[src/rtl/la_pkg.sv]
// la_pkg: shared state codes and constants for the logic-analyzer capture sequencer.
package la_pkg;
    localparam int STATE_W = 5;
    localparam logic [7:0] LA_HEADER_BYTE = 8'hA5;
    typedef enum logic [2:0] {
        ST_ARMED   = 3'd1,
        ST_CAPTURE = 3'd2,
        ST_HEADER  = 3'd3,
        ST_RD_REQ  = 3'd4,
        ST_RD_WAIT = 3'd5,
        ST_SEND    = 3'd6,
        ST_DONE    = 3'd7
    } state_e;
endpackage

[src/rtl/la_capture_sequencer_if.sv]
// la_capture_sequencer_if: sample RAM port and UART TX valid/ready byte stream.
interface la_capture_sequencer_if #(
    parameter int DATA_W = 3,
    parameter int ADDR_W = 8
);
    logic              mem_we;
    logic [ADDR_W-1:0] mem_addr;
    logic [DATA_W-1:0] mem_wdata;
    logic [DATA_W-1:0] mem_rdata;
    logic [7:0]        tx_data;
    logic              tx_valid;
    logic              tx_ready;
    modport master (output mem_we, mem_addr, mem_wdata, tx_data, tx_valid, input mem_rdata, tx_ready);
    modport slave  (input mem_we, mem_addr, mem_wdata, tx_data, tx_valid, output mem_rdata, tx_ready);
endinterface

[src/rtl/la_sample_tick.sv]
// la_sample_tick: free-running divider, one-clock tick every SAMPLE_DIV clocks.
module la_sample_tick #(
    parameter int SAMPLE_DIV = 16
) (
    input  logic clk,
    input  logic rst,
    output logic tick_o
);
    localparam int CW = SAMPLE_DIV > 1 ? $clog2(SAMPLE_DIV) : 1;
    logic [CW-1:0] cnt_q, cnt_d;
    assign tick_o = cnt_q == CW'(SAMPLE_DIV - 1);
    assign cnt_d  = tick_o ? '0 : cnt_q + CW'(1);
    always_ff @(posedge clk or posedge rst)
        if (rst) cnt_q <= '0;
        else     cnt_q <= cnt_d;
endmodule

[src/rtl/la_capture_sequencer.sv]
// la_capture_sequencer: trigger, capture DEPTH samples to RAM, then dump header + samples over UART TX.
module la_capture_sequencer
    import la_pkg::*;
#(
    parameter int         DATA_W      = 3,
    parameter int         ADDR_W      = 8,
    parameter int         SAMPLE_DIV  = 16,
    parameter logic [7:0] HEADER_BYTE = LA_HEADER_BYTE
) (
    input  logic                 clk,
    input  logic                 rst,
    input  logic [DATA_W-1:0]    sample_in,
    input  logic [DATA_W-1:0]    trig_mask,
    input  logic                 arm,
    la_capture_sequencer_if.master bus,
    output logic                 done,
    output logic [STATE_W-1:0]   state_debug
);
    localparam logic [ADDR_W-1:0] LAST = '1;
    state_e            state_q, state_d;
    logic [ADDR_W-1:0] wr_ptr_q, wr_ptr_d, rd_ptr_q, rd_ptr_d, mem_addr_q, mem_addr_d;
    logic [DATA_W-1:0] prev_q, prev_d, mem_wdata_q, mem_wdata_d;
    logic [7:0]        tx_data_q, tx_data_d;
    logic              mem_we_q, mem_we_d, tick, trig, tx_valid, hs;
    la_sample_tick #(.SAMPLE_DIV(SAMPLE_DIV)) u_tick (.clk(clk), .rst(rst), .tick_o(tick));
    assign trig     = ((sample_in ^ prev_q) & trig_mask) != '0 || trig_mask == '0;
    assign tx_valid = state_q == ST_HEADER || state_q == ST_SEND;
    assign hs       = tx_valid && bus.tx_ready;
    always_comb begin
        state_d     = state_q;
        wr_ptr_d    = wr_ptr_q;
        rd_ptr_d    = rd_ptr_q;
        prev_d      = tick ? sample_in : prev_q;
        mem_we_d    = 1'b0;
        mem_addr_d  = mem_addr_q;
        mem_wdata_d = mem_wdata_q;
        tx_data_d   = tx_data_q;
        case (state_q)
            ST_ARMED: if (tick && trig) begin
                mem_we_d    = 1'b1;
                mem_addr_d  = '0;
                mem_wdata_d = sample_in;
                wr_ptr_d    = ADDR_W'(1);
                state_d     = ST_CAPTURE;
            end
            ST_CAPTURE: if (tick) begin
                mem_we_d    = 1'b1;
                mem_addr_d  = wr_ptr_q;
                mem_wdata_d = sample_in;
                wr_ptr_d    = wr_ptr_q + ADDR_W'(1);
                tx_data_d   = wr_ptr_q == LAST ? HEADER_BYTE : tx_data_q;
                state_d     = wr_ptr_q == LAST ? ST_HEADER : ST_CAPTURE;
            end
            ST_HEADER: if (hs) begin
                rd_ptr_d   = '0;
                mem_addr_d = '0;
                state_d    = ST_RD_REQ;
            end
            ST_RD_REQ: state_d = ST_RD_WAIT;
            ST_RD_WAIT: begin
                tx_data_d = 8'(mem_rdata_zx(bus.mem_rdata));
                state_d   = ST_SEND;
            end
            // mem_addr follows rd_ptr so the RAM sees the address during RD_REQ
            ST_SEND: if (hs) begin
                rd_ptr_d   = rd_ptr_q == LAST ? rd_ptr_q : rd_ptr_q + ADDR_W'(1);
                mem_addr_d = rd_ptr_d;
                state_d    = rd_ptr_q == LAST ? ST_DONE : ST_RD_REQ;
            end
            ST_DONE: state_d = arm ? ST_ARMED : ST_DONE;
            default: state_d = ST_ARMED;
        endcase
    end
    function automatic logic [7:0] mem_rdata_zx(input logic [DATA_W-1:0] d);
        return 8'(d);
    endfunction
    always_ff @(posedge clk or posedge rst)
        if (rst) begin
            state_q     <= ST_ARMED;
            wr_ptr_q    <= '0;
            rd_ptr_q    <= '0;
            prev_q      <= '0;
            mem_we_q    <= 1'b0;
            mem_addr_q  <= '0;
            mem_wdata_q <= '0;
            tx_data_q   <= '0;
        end else begin
            state_q     <= state_d;
            wr_ptr_q    <= wr_ptr_d;
            rd_ptr_q    <= rd_ptr_d;
            prev_q      <= prev_d;
            mem_we_q    <= mem_we_d;
            mem_addr_q  <= mem_addr_d;
            mem_wdata_q <= mem_wdata_d;
            tx_data_q   <= tx_data_d;
        end
    assign bus.mem_we    = mem_we_q;
    assign bus.mem_addr  = mem_addr_q;
    assign bus.mem_wdata = mem_wdata_q;
    assign bus.tx_data   = tx_data_q;
    assign bus.tx_valid  = tx_valid;
    assign done          = state_q == ST_DONE;
    assign state_debug   = STATE_W'(state_q);
endmodule

[src/flat_wrapper.sv]
// flat-port wrapper written by rule: the top's interface ports become plain ports
module la_capture_sequencer_flat import la_pkg::*;
#(
    parameter int         DATA_W      = 3,
    parameter int         ADDR_W      = 8,
    parameter int         SAMPLE_DIV  = 16,
    parameter logic [7:0] HEADER_BYTE = LA_HEADER_BYTE
)
  (clk, rst, sample_in, trig_mask, arm, done, state_debug, bus_mem_we, bus_mem_addr, bus_mem_wdata, bus_tx_data, bus_tx_valid, bus_mem_rdata, bus_tx_ready);
  la_capture_sequencer_if #(.DATA_W(DATA_W), .ADDR_W(ADDR_W)) bus_i ();
  input  logic clk;
  input  logic rst;
  input  logic [DATA_W-1:0] sample_in;
  input  logic [DATA_W-1:0] trig_mask;
  input  logic arm;
  output logic done;
  output logic [STATE_W-1:0] state_debug;
  output wire logic [$bits(bus_i.mem_we)-1:0] bus_mem_we;
  output wire logic [$bits(bus_i.mem_addr)-1:0] bus_mem_addr;
  output wire logic [$bits(bus_i.mem_wdata)-1:0] bus_mem_wdata;
  output wire logic [$bits(bus_i.tx_data)-1:0] bus_tx_data;
  output wire logic [$bits(bus_i.tx_valid)-1:0] bus_tx_valid;
  input wire logic [$bits(bus_i.mem_rdata)-1:0] bus_mem_rdata;
  input wire logic [$bits(bus_i.tx_ready)-1:0] bus_tx_ready;
  assign bus_mem_we = bus_i.mem_we;
  assign bus_mem_addr = bus_i.mem_addr;
  assign bus_mem_wdata = bus_i.mem_wdata;
  assign bus_tx_data = bus_i.tx_data;
  assign bus_tx_valid = bus_i.tx_valid;
  assign bus_i.mem_rdata = bus_mem_rdata;
  assign bus_i.tx_ready = bus_tx_ready;
  la_capture_sequencer #(.DATA_W(DATA_W), .ADDR_W(ADDR_W), .SAMPLE_DIV(SAMPLE_DIV), .HEADER_BYTE(HEADER_BYTE)) u_core (.clk(clk), .rst(rst), .sample_in(sample_in), .trig_mask(trig_mask), .arm(arm), .bus(bus_i), .done(done), .state_debug(state_debug));
endmodule
[config.mk]
export PLATFORM = ihp-sg13g2
export DESIGN_NAME = la_capture_sequencer_flat
export DESIGN_NICKNAME = d
export VERILOG_FILES = /design/src/rtl/la_pkg.sv /design/src/rtl/la_capture_sequencer_if.sv /design/src/rtl/la_sample_tick.sv /design/src/rtl/la_capture_sequencer.sv /design/src/flat_wrapper.sv
export SDC_FILE = /design/constraint.sdc
export NUM_CORES = 1
export LEC_CHECK = 0
export CORE_MARGIN = 18
export CORE_UTILIZATION = 55
export DETAILED_ROUTE_END_ITERATION = 6
export DONT_BUFFER_PORTS = 1
export GPL_TIMING_DRIVEN = 0
export PLACE_DENSITY = 0.82
export SLEW_MARGIN = 20
export SYNTH_ARGS = -nofsm -noshare
export SYNTH_HDL_FRONTEND = slang
export SYNTH_HIERARCHICAL = 1
export SYNTH_SLANG_ARGS = --single-unit
[constraint.sdc]
create_clock -name clk -period 1.55 [get_ports clk]
set_input_delay 0.2325 -clock clk [delete_from_list [all_inputs] [get_ports clk]]
set_output_delay 0.2325 -clock clk [all_outputs]
set_load 0.02 [all_outputs]
[ihp-sg13g2_excerpts/config.mk]
# From ihp-sg13g2/config.mk (excerpt)
# The design's config.mk overrides what is set with ?=.
export DONT_USE_CELLS += \
sg13g2_lgcp_1 \
sg13g2_sighold \
sg13g2_slgcp_1 \
sg13g2_dfrbp_2
export IO_PLACER_V ?= Metal2
export IO_PLACER_H ?= Metal3
export CORE_MARGIN ?= 17.5
export PLACE_DENSITY ?= 0.65
export MIN_ROUTING_LAYER    ?= Metal2
export MAX_ROUTING_LAYER    ?= Metal5
[ihp-sg13g2_excerpts/tech.lef]
# From ihp-sg13g2/lef/sg13g2_tech.lef (excerpt)
LAYER Metal1
  TYPE ROUTING ;
  DIRECTION HORIZONTAL ;
  PITCH 0.42 ;
  WIDTH 0.16 ;
END Metal1
LAYER Metal2
  TYPE ROUTING ;
  DIRECTION VERTICAL ;
  PITCH 0.48 ;
  WIDTH 0.20 ;
END Metal2
LAYER Metal3
  TYPE ROUTING ;
  DIRECTION HORIZONTAL ;
  PITCH 0.42 ;
  WIDTH 0.20 ;
END Metal3
LAYER Metal4
  TYPE ROUTING ;
  DIRECTION VERTICAL ;
  PITCH 0.48 ;
  WIDTH 0.20 ;
END Metal4
LAYER Metal5
  TYPE ROUTING ;
  DIRECTION HORIZONTAL ;
  PITCH 0.42 ;
  WIDTH 0.20 ;
END Metal5
# From ihp-sg13g2/lef/sg13g2_stdcell.lef (excerpt)
SITE CoreSite
  CLASS CORE ;
  SIZE 0.48 BY 3.78 ;
END CoreSite
[ihp-sg13g2_excerpts/setRC.tcl]
# From ihp-sg13g2/setRC.tcl (excerpt)
# kohm/um and pF/um, for estimates until the routed wires are extracted.
set_layer_rc -layer Metal2 -resistance 2.53519E-03 -capacitance 1.69121E-04
set_layer_rc -layer Metal3 -resistance 1.54329E-03 -capacitance 1.82832E-04
set_layer_rc -layer Metal4 -resistance 6.31424E-04 -capacitance 1.66454E-04
set_layer_rc -layer Metal5 -resistance 6.84051E-04 -capacitance 8.57431E-05
set_wire_rc -signal -resistance 2.07259E-03 -capacitance 1.73072E-04
set_wire_rc -clock -resistance 2.48603E-03 -capacitance 1.44812E-04
[ihp-sg13g2_excerpts/cells.lib]
/* An excerpt, not the whole library; the values are those that the flow read. It holds, for a
   selection of cell families, the type with the most instances after synthesis of the first run.
   Some cells of the worst setup path after synthesis of the first run are included. Some of that
   path's arcs have their delay table, with only the index points near the path's slews and loads.
   Where several tables fit an arc's edges, the slowest sets its delay; tables that set no delay on
   this path are left out. Further tables are examples, with their first few index points only.
   Everything else is left out. */
/* ihp-sg13g2/lib/sg13g2_stdcell_typ_1p20V_25C.lib */
library (sg13g2_stdcell_typ_1p20V_25C) {
  delay_model : table_lookup;
  capacitive_load_unit (1,pf);
  leakage_power_unit : "1pW";
  time_unit : "1ns";
  voltage_unit : "1V";
  input_threshold_pct_fall : 50;
  input_threshold_pct_rise : 50;
  nom_temperature : 25;
  nom_voltage : 1.2;
  output_threshold_pct_fall : 50;
  output_threshold_pct_rise : 50;
  slew_lower_threshold_pct_fall : 20;
  slew_lower_threshold_pct_rise : 20;
  slew_upper_threshold_pct_fall : 80;
  slew_upper_threshold_pct_rise : 80;
  operating_conditions (sg13g2_stdcell_typ_1p20V_25C) {
    process : 1;
    temperature : 25;
    voltage : 1.2;
  }
  lu_table_template (TIMING_DELAY_7x7ds1) {
    variable_1 : input_net_transition;
    variable_2 : total_output_net_capacitance;
  }
  power_lut_template (passive_POWER_7x1ds1) {
    variable_1 : input_transition_time;
  }
  cell (sg13g2_a21oi_1) {
    area : 9.072;
    cell_leakage_power : 114.477;
    pin (Y) {
      direction : "output";
      function : "!((A1*A2)+B1)";
    }
    pin (A1) {
      direction : "input";
      capacitance : 0.00301392;
    }
    pin (A2) {
      direction : "input";
      capacitance : 0.00304949;
    }
    pin (B1) {
      direction : "input";
      capacitance : 0.00287829;
    }
  }
  cell (sg13g2_a21oi_2) {
    area : 14.5152;
    pin (Y) {
      direction : "output";
      function : "!((A1*A2)+B1)";
      timing () {
        related_pin : "B1";
        timing_sense : negative_unate;
        timing_type : combinational;
        when : "(A1 * !A2)";
        cell_rise (TIMING_DELAY_7x7ds1) {
          index_1 ("0.0186, 0.0966, 0.174");
          index_2 ("0.001, 0.0468, 0.078");
          values ( \
            "0.0401992, 0.177198, 0.267732", \
            "0.0660543, 0.212434, 0.303201", \
            "0.0811689, 0.246335, 0.338157" \
          );
        }
      }
    }
    pin (A1) {
      direction : "input";
      capacitance : 0.00581304;
    }
    pin (A2) {
      direction : "input";
      capacitance : 0.00608028;
    }
    pin (B1) {
      direction : "input";
      capacitance : 0.00564011;
    }
  }
  cell (sg13g2_dfrbpq_1) {
    area : 48.9888;
    cell_leakage_power : 510.516;
    pin (Q) {
      direction : "output";
      function : "IQ";
      timing () {
        related_pin : "CLK";
        timing_sense : non_unate;
        timing_type : rising_edge;
        cell_rise (TIMING_DELAY_7x7ds1) {
          index_1 ("0.0186, 0.0966");
          index_2 ("0.001, 0.0234");
          values ( \
            "0.156312, 0.221556", \
            "0.193883, 0.259702" \
          );
        }
      }
    }
    pin (CLK) {
      direction : "input";
      capacitance : 0.00276968;
      internal_power () {
        rise_power (passive_POWER_7x1ds1) {
          index_1 ("0.0186, 0.0966");
          values ( \
            "0.0110468, 0.0106605" \
          );
        }
      }
    }
    pin (D) {
      direction : "input";
      capacitance : 0.00141962;
    }
    pin (RESET_B) {
      direction : "input";
      capacitance : 0.00508666;
    }
    ff (IQ,IQN) {
      clear : "RESET_B'";
      clocked_on : "CLK";
      next_state : "D";
    }
  }
  cell (sg13g2_inv_1) {
    area : 5.4432;
    cell_leakage_power : 63.0032;
    pin (Y) {
      direction : "output";
      function : "!(A)";
      timing () {
        related_pin : "A";
        timing_sense : negative_unate;
        timing_type : combinational;
        cell_fall (TIMING_DELAY_7x7ds1) {
          index_1 ("0.0966, 0.174, 0.3294, 0.6408");
          index_2 ("0.001, 0.0234");
          values ( \
            "0.0396842, 0.11785", \
            "0.0504068, 0.151895", \
            "0.0639681, 0.20284", \
            "0.0825663, 0.278092" \
          );
        }
      }
    }
    pin (A) {
      direction : "input";
      capacitance : 0.00286745;
    }
  }
  cell (sg13g2_mux2_1) {
    area : 18.144;
    cell_leakage_power : 246.339;
    pin (X) {
      direction : "output";
      function : "(!S*A0)+(S*A1)";
    }
    pin (A0) {
      direction : "input";
      capacitance : 0.00278055;
    }
    pin (A1) {
      direction : "input";
      capacitance : 0.00288461;
    }
    pin (S) {
      direction : "input";
      capacitance : 0.00505031;
    }
  }
  cell (sg13g2_nand2_1) {
    area : 7.2576;
    cell_leakage_power : 81.2456;
    pin (Y) {
      direction : "output";
      function : "!(A*B)";
    }
    pin (A) {
      direction : "input";
      capacitance : 0.00288593;
    }
    pin (B) {
      direction : "input";
      capacitance : 0.00297812;
    }
  }
  cell (sg13g2_nor2_1) {
    area : 7.2576;
    pin (Y) {
      direction : "output";
      function : "!(A+B)";
      timing () {
        related_pin : "B";
        timing_sense : negative_unate;
        timing_type : combinational;
        cell_rise (TIMING_DELAY_7x7ds1) {
          index_1 ("0.0186, 0.0966");
          index_2 ("0.001, 0.0234, 0.039");
          values ( \
            "0.0354437, 0.167884, 0.257977", \
            "0.0583183, 0.203188, 0.293381" \
          );
        }
      }
    }
    pin (A) {
      direction : "input";
      capacitance : 0.00304068;
    }
    pin (B) {
      direction : "input";
      capacitance : 0.00291906;
    }
  }
}
======== After elaboration in Yosys (flattened, before gate mapping) ========
Index checks and enable logic that the tools add are counted.
operators by class
  eq/ne operators ......................... 15
  reduce and logical (&&, ||, !) cells .... 15
  bitwise logic cells ..................... 2
  muxes and demuxes ....................... 28
  add/subtract/negate cells ............... 3
operator list
  cell                   number
  $mux W8                9
  $pmux W8 S2            3
  $pmux W8 S4            1
  $mux W3                7
  $pmux W3 S7            1
  $add A8 B1 Y8 const B  2
  $eq A8 B8 Y1 const B   2
  $eq A3 B3 Y1 const B   4
  $ne A2 B1 Y1 const B   5
  $reduce_and A3 Y1      3
  $eq A3 B2 Y1 const B   2
  $pmux W3 S2            1
  $reduce_bool A2 Y1     3
  $reduce_and A5 Y1      1
  $add A4 B1 Y4 const B  1
  $eq A4 B4 Y1 const B   1
  $mux W4                1
  $reduce_and A4 Y1      1
  $reduce_bool A4 Y1     1
  $and A3 B3 Y3          1
  $eq A3 B1 Y1 const B   1
  $logic_not A3 Y1       1
  $mux W1                3
  $reduce_bool A3 Y1     1
  5 further kinds        7
word-level totals
  bits of input ports ..................... 13
  register bits ........................... 46
  output and inout port bits .............. 27

======== Logic depth before layout (Yosys ltp) ========
Gate-level depths: netlist of the first run.
  word-level depth ........................ 7
  gate-level depth with buffers ........... 8

======== Modules after synthesis ========
The synthesis of the first run kept the hierarchy.
modules (own cells, without submodules)
  module                instances  cells an instance  seq. area each (sq um)  area an instance (sq um)
  la_capture_sequencer  1          227                1861.6                  3849.9
  la_sample_tick        1          13                 196.0                   279.4

======== Least setup slack after synthesis of the first run ========
OpenSTA, ideal clock, no wires.
  kind .................................... reg-to-reg
  start ................................... register u_core.u_tick.cnt_q[0]
  end ..................................... register u_core.wr_ptr_q[6]
  library setup time ...................... 119 ps
  path slack .............................. 253 ps
  data arrival time ....................... 1178 ps
  stages on the path, launching flop included .. 9
  cells stage by stage .................... dfrbpq_1 nand3_1 nor2_1 inv_1 or4_1 a21oi_2 buf_4 o21ai_1 a21o_1
on the way
  longest elaborated chain between the ends .. 4
RTL lines
  item                                    RTL line                    source
  start: declaration                      la_sample_tick.sv:10        logic [CW-1:0] cnt_q, cnt_d;
  start signal: assignment                la_sample_tick.sv:15        else cnt_q <= cnt_d;
  $eq A4 B4 Y1 (*)                        la_sample_tick.sv:11        assign tick_o = cnt_q == CW'(SAMPLE_DIV - 1);
  net u_core.tick                         la_capture_sequencer.sv:24  logic mem_we_q, mem_we_d, tick, trig, tx_valid, hs;
  $logic_and A1 B1 Y1                     la_capture_sequencer.sv:39  ST_ARMED: if (tick && trig) begin
  $ne A2 B1 Y1 (no source line)           -
  $reduce_and A3 Y1 (no source line) (*)  -
  end signal: assignment                  la_capture_sequencer.sv:89  wr_ptr_q <= wr_ptr_d;
  end: declaration                        la_capture_sequencer.sv:21  logic [ADDR_W-1:0] wr_ptr_q, wr_ptr_d, rd_ptr_q, rd_ptr_d, mem_addr_q, mem_addr_d;
The timed path passes the listed nets; every way through them passes the cells marked *.
A chain may end at the register's enable or synchronous reset.

======== Worst setup path after layout of the first run ========
  start ................................... register u_core.u_tick.cnt_q[0]
  end ..................................... register u_core.u_tick.cnt_q[3]
on the way
  longest elaborated chain between the ends .. 2
RTL lines
  item                                           RTL line                                    source
  $add A4 B1 Y4 or $eq A4 B4 Y1 (tied branches)  la_sample_tick.sv:12, la_sample_tick.sv:11
  $mux W4 (*)                                    la_sample_tick.sv:12                        assign cnt_d = tick_o ? '0 : cnt_q + CW'(1);
  net u_core.u_tick.cnt_d[3]                     la_sample_tick.sv:10
Marks and branches as above.

======== The excerpt's cells in the synthesized netlist of the first run ========
instances and area
  cell type         number  area (sq um)
  dfrbpq_1          42      2057.5
  inv_1             21      114.3
  mux2_1            19      344.7
  a21oi_1           19      172.4
  nand2_1           13      94.3
  nor2_1            12      87.1
  a21oi_2           1       14.5
  other types (24)  113     1244.5
  total             240     4129.3

======== Slew, load and delay along the worst setup path after synthesis of the first run ========
OpenSTA, ideal clock, no wires.
start of the path
  kind .................................... reg-to-reg
  launch clock arrival .................... 0.0000 ns
arc by arc
  cell type  pins      edge in and out  input slew (ns)  fanout  load (pF)  cell delay (ns)  output arrival (ns)
  dfrbpq_1   CLK -> Q  rise -> rise     0.0000           4       0.0146     0.1868           0.1868
  nand3_1    A -> Y    rise -> fall     0.0693           2       0.0079     0.1048           0.2916
  nor2_1     B -> Y    fall -> rise     0.0956           6       0.0242     0.2073           0.4990
  inv_1      A -> Y    rise -> fall     0.2158           1       0.0025     0.0613           0.5603
  or4_1      B -> X    fall -> fall     0.0456           3       0.0108     0.2285           0.7888
  a21oi_2    B1 -> Y   fall -> rise     0.0669           4       0.0127     0.0926           0.8814
  buf_4      A -> X    rise -> rise     0.0867           10      0.0352     0.1356           1.0170
  o21ai_1    B1 -> Y   rise -> fall     0.0537           1       0.0028     0.0480           1.0650
  a21o_1     A2 -> X   fall -> fall     0.0462           1       0.0014     0.1128           1.1779
end of the path
  data arrival time ....................... 1.1779 ns
  required time ........................... 1.4311 ns
  path slack .............................. 0.2532 ns

==> results.json, run 1 <==
{
  "layout_setup_ws_ps": 13.8,
  "clockBufferDepth": 2,
  "top_layer": "Metal5",
  "synth-xor-area-share_pct": 3.52,
  "layout-drive-gt1-share_pct": 8.62,
  "drt-initial-drc-count": 118,
  "critPathLaunchType": "flop",
  "wl_metal4_um": 423,
  "cp_data_arrival_time_ps": 1640,
  "path_max_fanout": 4,
  "die_width_um": 123,
  "synth_simple_gate_area_share_pct": 16.8,
  "seqCellArea_um2": 2060,
  "synth_area_um2": 4130,
  "fin_skew_ps": 6.87,
  "crit_end": "u_core/u_tick/cnt_q[3]$_DFF_PP0_",
  "nets": 299,
  "antenna_found_initial": 0,
  "diodes": 0,
  "hold_viol_final": 0,
  "startpoint": "u_core/u_tick/cnt_q[0]$_DFF_PP0_",
  "die-area_um2": 15000,
  "drc": 0,
  "fill_cells": 360,
  "cts.clk_slew.worst_paths_ps": 40,
  "synth_comb_area_leader": "simple AND/OR/NAND/NOR gates",
  "drt-total-wl_mm": 7.53,
  "slew_viol_final": 0,
  "tap_cells": 0,
  "start_util_pct": 57.5,
  "wl_metal3_mm": 3.05,
  "critPathMaxStageDelay_ps": 220,
  "reg2reg_depth": 16,
  "path_delay_family": "buffers and inverters",
  "via_per_inst": 6.69,
  "grt_pass1_vias": 1823,
  "syn2layout_area_growth_pct": 10.6,
  "endpoint_kind": "flop",
  "cts-root-buf": "buf_4",
  "drv_fanout": 0,
  "ys_warn_count": 5,
  "hp-class": "input port to flop",
  "grt_max_degree": 9,
  "dp_hpwl_mm": 5.62,
  "slowest_stage": "dfrbpq_1",
  "min_period_ps": 1540,
  "row_count": 22,
  "cts.sinks": 42,
  "cts_tree": "done",
  "io_buffers": 0,
  "worstSetupPathType": "flop to flop",
  "reg2reg_from": "u_core/u_tick/cnt_q[0]$_DFF_PP0_",
  "fin_total_pwr_mw": 3.44,
  "cellPowerDensity_nw_per_um2": 753,
  "ys_seq_elements": 42,
  "r2r-end": "u_core/u_tick/cnt_q[3]$_DFF_PP0_",
  "hold_depth": 2,
  "antenna_left": 0,
  "r2r_setup_slack_ps": 10,
  "synth.area.mux_share_pct": 8.35,
  "synth_top_cell_by_area": "dfrbpq_1",
  "track_usage_pct": 6.79,
  "crit_chain": "nand3_1, buf_1, buf_1, buf_1, buf_1, buf_1, buf_1, buf_1, buf_1, buf_1, buf_1, buf_1, buf_1, buf_1, buf_1, xnor2_1",
  "synth_compound_area_share_pct": 14.1,
  "grt-ovfl-total": 0,
  "htree_levels": 3,
  "vias": 1940,
  "pin_count": 40,
  "seq_area_frac_synth_pct": 49.8,
  "place.gp.congestion": 0.513,
  "max-vdd-ir-drop_mv": 6.17,
  "synth.area.top_cells": "dfrbpq_1 (50%), mux2_1 (8.3%), a21o_1 (4.3%), a21oi_1 (4.2%), inv_1 (2.8%)",
  "required_ps": 1650,
  "wl_per_cell_um": 26.0,
  "fmax_mhz": 651,
  "syn_avg_cell_area_um2": 17.2,
  "crit_cells": 16,
  "grt_first_pass_wirelength_mm": 11.5,
  "worstMarginPinSlew_ps": 344,
  "drv_cap": 0,
  "synth.most_common_cell": "dfrbpq_1",
  "drt_pass1_iterations": 4,
  "dp_slack_ps": -129,
  "synth_top_area_share_pct": 49.8,
  "cts_made_buffers": 9,
  "netlist_instances": 240,
  "yosys-top-cells-count": "dfrbpq_1 (42), inv_1 (21), a21oi_1 (19), mux2_1 (19), a21o_1 (14)",
  "core_area_um2": 7190,
  "crit_buf_inv": 14,
  "relSlewSlack_pct": 86.3,
  "setup_viol": 0,
  "synth_ff_type": "dfrbpq_1",
  "synth_cell_types": 31,
  "status": "completed",
  "cpMostUsedCell": "buf_1",
  "finalCritPeriodShare_pct": 99.1,
  "multi_input_area_um2": 1780,
  "p_leak_nw": 186,
  "wl_metal2_mm": 4.03,
  "clock_latency_ps": 230,
  "dieHeight_um": 123
}
==> cells by family after synthesis <==
kind of cell / Yosys count
xor gates and xnor gates: 10
and+or+nand+nor: 76
other: 1
buffers and inverters: 37
DFF: 42
AOI/OAI and AO/OA: 55
muxes: 19
==> routing by layer <==
layer / up-vias / track usage, %
Metal5: - / 0
Metal4: 2 / 0
Metal2: 902 / 18.3
Metal1: 959 / -
Metal3: 77 / 9.94
==> power breakdown <==
part / switching (mW) / total [mW] / internal, mW
clock: 0.247 / 0.472 / 0.225
combinational: 0.477 / 0.946 / 0.470
sequential: 0.236 / 2.02 / 1.79
total: 0.960 / 3.44 / 2.48
==> final cells by class <==
cell class	count	share of cell area, %
multi-input combinational	160	39.0
buffer	16	4.05
clock inverter	6	0.715
timing repair buffer	31	5.00
inverter	21	2.50
sequential	42	45.1
tie	5	0.794
clock buffer	9	2.86
==> worst min path at each step <==
stage / startpoint / end / slack [ps]
6_report: bus_mem_rdata[2] / u_core/bus.tx_data[2]$_DFFE_PP0P_ / 120
5_1_grt: bus_mem_rdata[2] / u_core/bus.tx_data[2]$_DFFE_PP0P_ / 100
4_1_cts: bus_mem_rdata[2] / u_core/bus.tx_data[2]$_DFFE_PP0P_ / 110
3_5_place_dp: u_core/u_tick/cnt_q[1]$_DFF_PP0_ / u_core/u_tick/cnt_q[1]$_DFF_PP0_ / 270
3_3_place_gp: u_core/u_tick/cnt_q[1]$_DFF_PP0_ / u_core/u_tick/cnt_q[1]$_DFF_PP0_ / 270
2_1_floorplan: u_core/u_tick/cnt_q[1]$_DFF_PP0_ / u_core/u_tick/cnt_q[1]$_DFF_PP0_ / 260
==> layout by cell type, fill, tap and decap left out, types with 2 or more instances in the layout <==
master,count
a21o_1,14
a21oi_1,19
a221oi_1,3
a22oi_1,6
and2_1,10
and4_1,3
buf_1,38
buf_2,6
buf_4,10
dfrbpq_1,40
dfrbpq_2,2
inv_1,27
mux2_1,19
nand2_1,13
nand2b_1,6
nand3_1,10
nand4_1,2
nor2_1,10
nor2_2,2
nor2b_1,2
nor3_1,7
nor4_1,5
o21ai_1,12
or4_1,2
tielo,5
xnor2_1,5
xor2_1,5
==> state kept, by name (all words and copies together), names as in the netlist <==
register              flops
u_core/wr_ptr_q           8
u_core/prev_q             3
u_core/rd_ptr_q           8
u_core/state_q            3
u_core/bus.mem_addr       8
u_core/bus.mem_wdata      3
u_core/bus.tx_data        4
u_core/u_tick/cnt_q       4
u_core/bus.mem_we         1
==> stage by stage <==
| stage | hold slack (ps) | setup TNS [ps] | utilization [%] | std cells | instance area (µm²) |
|---|---|---|---|---|---|
| after CTS | 109 | 0 | 61.5 | 272 | 4420 |
| final | 119 | 0 | 63.6 | 290 | 4570 |
| after global placement | 269 | 0 | 57.9 | 244 | 4160 |
| after floorplan | 259 | 0 | - | 244 | 4160 |
| after detailed placement | 271 | -793 | 59.2 | 257 | 4250 |
| after global routing | 101 | -102 | 63.6 | 290 | 4570 |
==> what timing repair did <==
item                                   4_1_cts  5_1_grt
setup buffers                                0       18
hold buffers                                 0        0
resized for setup                            2        5
pin swaps                                    0        3
endpoints found under the hold margin        0        0
setup endpoints to repair                    7       19
Note: power is estimated with default switching activity, not from simulation.
==> run 2: changes to the inputs <==
Settings changed: CORE_UTILIZATION 55 to 50, PLACE_DENSITY 0.82 to 0.67.
Clock period 1.55 ns to 1.5 ns, I/O delays scaled along.
==> run 2 against run 1 <==
Flip-flop and latch count unchanged. Setup slack better by 50 ps. Maximum frequency up 7.0%. Design area down 2.0%. Core utilization down 6.5 points.
==> results.json, run 2 (synthesized netlist as in run 1, its figures left out) <==
{
  "crit_buf_inv": 4,
  "drc": 0,
  "cp_data_arrival_time_ps": 1550,
  "hold_viol_final": 0,
  "die-area_um2": 16100,
  "tap_cells": 0,
  "critPathMaxStageDelay_ps": 220,
  "endpoint_kind": "flop",
  "track_usage_pct": 6.80,
  "drt_pass1_iterations": 4,
  "drv_fanout": 0,
  "fin_skew_ps": 10.6,
  "cts_made_buffers": 9,
  "crit_chain": "buf_16, buf_2, or3_1, a221oi_1, buf_1, nand2_2, and2_1, buf_8, mux2_1",
  "startpoint": "u_core/state_q[0]$_DFFE_PP1P_",
  "max-vdd-ir-drop_mv": 5.71,
  "critPathLaunchType": "flop",
  "grt-ovfl-total": 0,
  "slowest_stage": "dfrbpq_1",
  "reg2reg_depth": 9,
  "reg2reg_from": "u_core/state_q[0]$_DFFE_PP1P_",
  "layout-drive-gt1-share_pct": 10.9,
  "cts_tree": "done",
  "path_max_fanout": 8,
  "nets": 285,
  "die_width_um": 127,
  "relSlewSlack_pct": 86.5,
  "required_ps": 1610,
  "cellPowerDensity_nw_per_um2": 803,
  "path_delay_family": "buffers and inverters",
  "hold_start": "bus_mem_rdata[2]",
  "cts-root-buf": "buf_4",
  "dp_hpwl_mm": 5.59,
  "drt-total-wl_mm": 7.43,
  "via_per_inst": 6.38,
  "layout_commonest_cell": "dfrbpq_1",
  "hold_depth": 2,
  "syn2layout_area_growth_pct": 8.39,
  "worstMarginPinSlew_ps": 337,
  "drv_cap": 0,
  "cts.sinks": 42,
  "io_buffers": 0,
  "holdPathEnd": "u_core/bus.tx_data[2]$_DFFE_PP0P_",
  "clock_latency_ps": 240,
  "fmax_mhz": 696,
  "vias": 1760,
  "grt_pass1_vias": 1821,
  "drt-initial-drc-count": 102,
  "antenna_found_initial": 0,
  "p_leak_nw": 231,
  "final_cell_mix": "dfrbpq_1 (40), inv_1 (27), a21oi_1 (19), buf_1 (19), mux2_1 (19)",
  "r2r-end": "u_core/bus.mem_addr[0]$_DFFE_PP0P_",
  "wl_per_cell_um": 26.9,
  "fin_hold_ws_ps": 104,
  "place.gp.congestion": 0.480,
  "dieHeight_um": 127,
  "start_util_pct": 52.6,
  "htree_levels": 3,
  "grt_first_pass_wirelength_mm": 11.7,
  "finalCritPeriodShare_pct": 95.7,
  "status": "completed",
  "min_period_ps": 1440,
  "tns_ps": 0,
  "worstSetupPathType": "flop to flop",
  "cts.clk_slew.worst_paths_ps": 50,
  "hp-class": "input port to flop",
  "clockBufferDepth": 2,
  "diodes": 0,
  "r2r_setup_slack_ps": 60,
  "pin_count": 40,
  "slew_viol_final": 0,
  "grt_max_degree": 9,
  "antenna_left": 0,
  "core_area_um2": 7850,
  "setup_viol": 0,
  "row_count": 23
}
-- run 2: cell count changes in the layout (fill, tap and decap cells not counted) --
cell	before	now
buf_1	38	19
and2_1	10	9
buf_4	10	11
nor3_2	1	0
buf_2	6	10
and2_2	0	1
nor3_1	7	8
-- run 2: layout make-up --
type / instances / area, µm²
Tie cell: 5 / 36.3
Timing Repair Buffer: 17 / 140
Clock buffer: 9 / 131
Inverter: 21 / 114
Fill cell: 428 / 3370
Clock inverter: 6 / 32.7
Buffer: 16 / 187
Multi-Input combinational cell: 160 / 1770
Sequential cell: 42 / 2060
-- run 2: worst max path at each step --
stage               cells after the start  slack (ps)                                   to
detailed placement                      8        -220  u_core/bus.mem_wdata[0]$_DFFE_PP0P_
global placement                        8          -7       u_core/wr_ptr_q[4]$_DFFE_PP0P_
CTS                                     9          10   u_core/bus.mem_addr[7]$_DFFE_PP0P_
finish                                  9          60   u_core/bus.mem_addr[0]$_DFFE_PP0P_
floorplan                               8         200       u_core/wr_ptr_q[6]$_DFFE_PP0P_
global route                            9          -4       u_core/wr_ptr_q[4]$_DFFE_PP0P_
-- run 2: timing repair --
action,CTS,global route
pin swaps,1,2
gates resized for setup,6,7
cloned,0,0
hold buffers,0,0
setup buffers,2,2
endpoints found under the setup margin,22,23
-- run 2: per-layer routing --
metal	part of all wire, %	track usage [%]	vias up	wire [µm]
Metal5	0	0	-	0
Metal4	1.2	0	0	90
Metal3	43	10.3	14	3230
Metal2	55	17.9	820	4110
Metal1	-	-	926	-
-- run 2: metrics by stage --
stage	total power, mW	util (%)	setup WS, ps	instances	area (µm²)
CTS	3.59	56.6	14.8	274	4440
finish	3.59	57.1	63.8	276	4480
detailed placement	3.08	54.2	-221	257	4250
floorplan	2.83	-	203	244	4160
global route	3.77	57.1	-3.94	276	4480
global placement	3.03	53.0	-6.90	244	4160
-- run 2: power by group --
part           total (mW)  switching [mW]  internal (mW)
Combinational       0.998           0.495          0.502
Clock               0.505           0.272          0.233
Sequential           2.09           0.246           1.84
==> run 3: changes to the inputs <==
Settings changed: BUFFER_PORTS_ARGS from default to -buffer_cell sg13g2_buf_2, DONT_BUFFER_PORTS 1 to default, PLACE_DENSITY 0.67 to 0.73, RECOVER_POWER from default to 25, REMOVE_ABC_BUFFERS from default to 1.
==> run 3 against run 2 <==
Design area rose by 4.0%. Flip-flop and latch count did not move. Count of clock-buffer cells in the layout is the same. Global-route usage decreased by 0.090 points. Core utilization is 2.3 points higher.
==> results.json, run 3 (synthesized netlist as in run 1, its figures left out) <==
{
  "status": "completed",
  "die_width_um": 127,
  "antenna_left": 0,
  "cts.sinks": 42,
  "drv_cap": 0,
  "fmax_mhz": 693,
  "row_count": 23,
  "final_area_um2": 4650,
  "pin_count": 40,
  "dp_hpwl_mm": 5.59,
  "placed_area_um2": 4410,
  "drt-total-wl_mm": 7.40,
  "fin_hold_ws_ps": 165,
  "drv_fanout": 0,
  "fin_skew_ps": 6.91,
  "cellPowerDensity_nw_per_um2": 769,
  "cts_tree": "done",
  "syn2layout_area_growth_pct": 12.7,
  "required_ps": 1620,
  "critPathLaunchType": "flop",
  "grt_max_degree": 9,
  "crit_buf_inv": 2,
  "grt_first_pass_wirelength_mm": 11.8,
  "drc": 0,
  "clock_latency_ps": 230,
  "cts.clk_slew.worst_paths_ps": 40,
  "path_delay_family": "simple AND/OR/NAND/NOR gates",
  "path_max_fanout": 8,
  "layout-drive-gt1-share_pct": 15.8,
  "setup_viol": 0,
  "worstMarginPinSlew_ps": 373,
  "wl_per_cell_um": 24.3,
  "via_per_inst": 6.23,
  "place.gp.congestion": 0.508,
  "die-area_um2": 16100,
  "slowest_stage": "or4_1",
  "p_leak_nw": 223,
  "seqCellArea_um2": 2060,
  "placed_cells": 279,
  "fin_util_pct": 59.3,
  "tap_cells": 0,
  "hp-class": "input port to flop",
  "nets": 313,
  "antenna_found_initial": 0,
  "layout_commonest_cell": "dfrbpq_1",
  "critPathMaxStageDelay_ps": 260,
  "slew_viol_final": 0,
  "htree_levels": 3,
  "min_period_ps": 1440,
  "hold_buffers": 0,
  "hold_viol_final": 0,
  "final_cells": 304,
  "clockBufferDepth": 2,
  "top_layer": "Metal4",
  "cts-root-buf": "buf_4",
  "crit_chain": "nand3_1, nor2_2, inv_1, or4_1, a21oi_2, buf_2, and4_1, mux2_1",
  "start_util_pct": 52.6,
  "fill_cells": 411,
  "cp_data_arrival_time_ps": 1560,
  "finalCritPeriodShare_pct": 96.2,
  "drt-initial-drc-count": 117,
  "vias": 1895,
  "max-vdd-ir-drop_mv": 4.56,
  "endpoint_kind": "flop",
  "multi_input_area_um2": 1780,
  "worstSetupPathType": "flop to flop",
  "track_usage_pct": 6.71,
  "diodes": 0,
  "io_buffers": 34,
  "drt_pass1_iterations": 4,
  "dieHeight_um": 127,
  "final_cell_mix": "dfrbpq_1 (41), buf_2 (32), buf_1 (29), inv_1 (27)",
  "wl_metal4_um": 232,
  "wl_metal3_mm": 3.27,
  "relSlewSlack_pct": 85.1,
  "core_area_um2": 7850,
  "grt_pass1_vias": 1923,
  "grt-ovfl-total": 0,
  "cts_made_buffers": 9,
  "wl_metal2_mm": 3.90
}
run 3: cell types whose count changed in the layout (fill, tap and decap cells not counted), sizes merged:
| cell | delta |
|---|---|
| buf | +28 |
run 3: path summary, 6_finish.rpt:
path	startpoint	endpoint	slack, ps	cells after the start
min in group asynchronous	rst	u_core/u_tick/cnt_q[1]$_DFF_PP0_	280	2
hold reg to reg	u_core/u_tick/cnt_q[1]$_DFF_PP0_	u_core/u_tick/cnt_q[1]$_DFF_PP0_	280	1
max in group asynchronous	rst	u_core/state_q[0]$_DFFE_PP1P_	570	5
hold / removal	bus_mem_rdata[2]	u_core/bus.tx_data[2]$_DFFE_PP0P_	170	3
setup reg to reg	u_core/u_tick/cnt_q[0]$_DFF_PP0_	u_core/wr_ptr_q[7]$_DFFE_PP0P_	60	8
setup / recovery	u_core/u_tick/cnt_q[0]$_DFF_PP0_	u_core/wr_ptr_q[7]$_DFFE_PP0P_	60	8
run 3: per-stage QoR:
stage	setup TNS [ps]	setup WS, ps	total power [mW]
floorplan	0	117	2.69
detailed placement	-2500	-307	3.08
finish	0	57.2	3.58
CTS	0	9.81	3.58
global route	-78.9	-34.2	3.78
global placement	-288	-104	3.00
run 3: where the power goes:
| part | internal, mW | switching, mW | total, mW |
|---|---|---|---|
| Clock | 0.232 | 0.259 | 0.492 |
| Combinational | 0.496 | 0.616 | 1.11 |
| Sequential | 1.84 | 0.135 | 1.97 |
run 3: final cells by class:
| cell class | count | share of cell area, % |
|---|---|---|
| Timing Repair Buffer | 61 | 10.8 |
| Inverter | 21 | 2.46 |
| Tie cell | 5 | 0.780 |
| Multi-Input combinational cell | 160 | 38.2 |
| Clock inverter | 6 | 0.702 |
| Clock buffer | 9 | 2.81 |
| Sequential cell | 42 | 44.2 |
run 3: routing by layer:
layer	vias to the layer above	global-route usage [%]
Metal1	980	-
Metal2	862	17.2
Metal3	53	10.4
Metal4	0	0
Metal5	-	0
run 3: worst reg2reg max path, stage by stage, from the launching register on:
cell and delay, ps:
dfrbpq_1 230, nand3_1 150, nor2_2 120, inv_1 60, or4_1 260, a21oi_2 100
buf_2 140, and4_1 170, mux2_1 100
run 3: repair_timing:
action,4_1_cts,5_1_grt
pin swaps,0,2
setup buffers,1,11
endpoints found under the setup margin,18,22
gates resized for setup,4,3
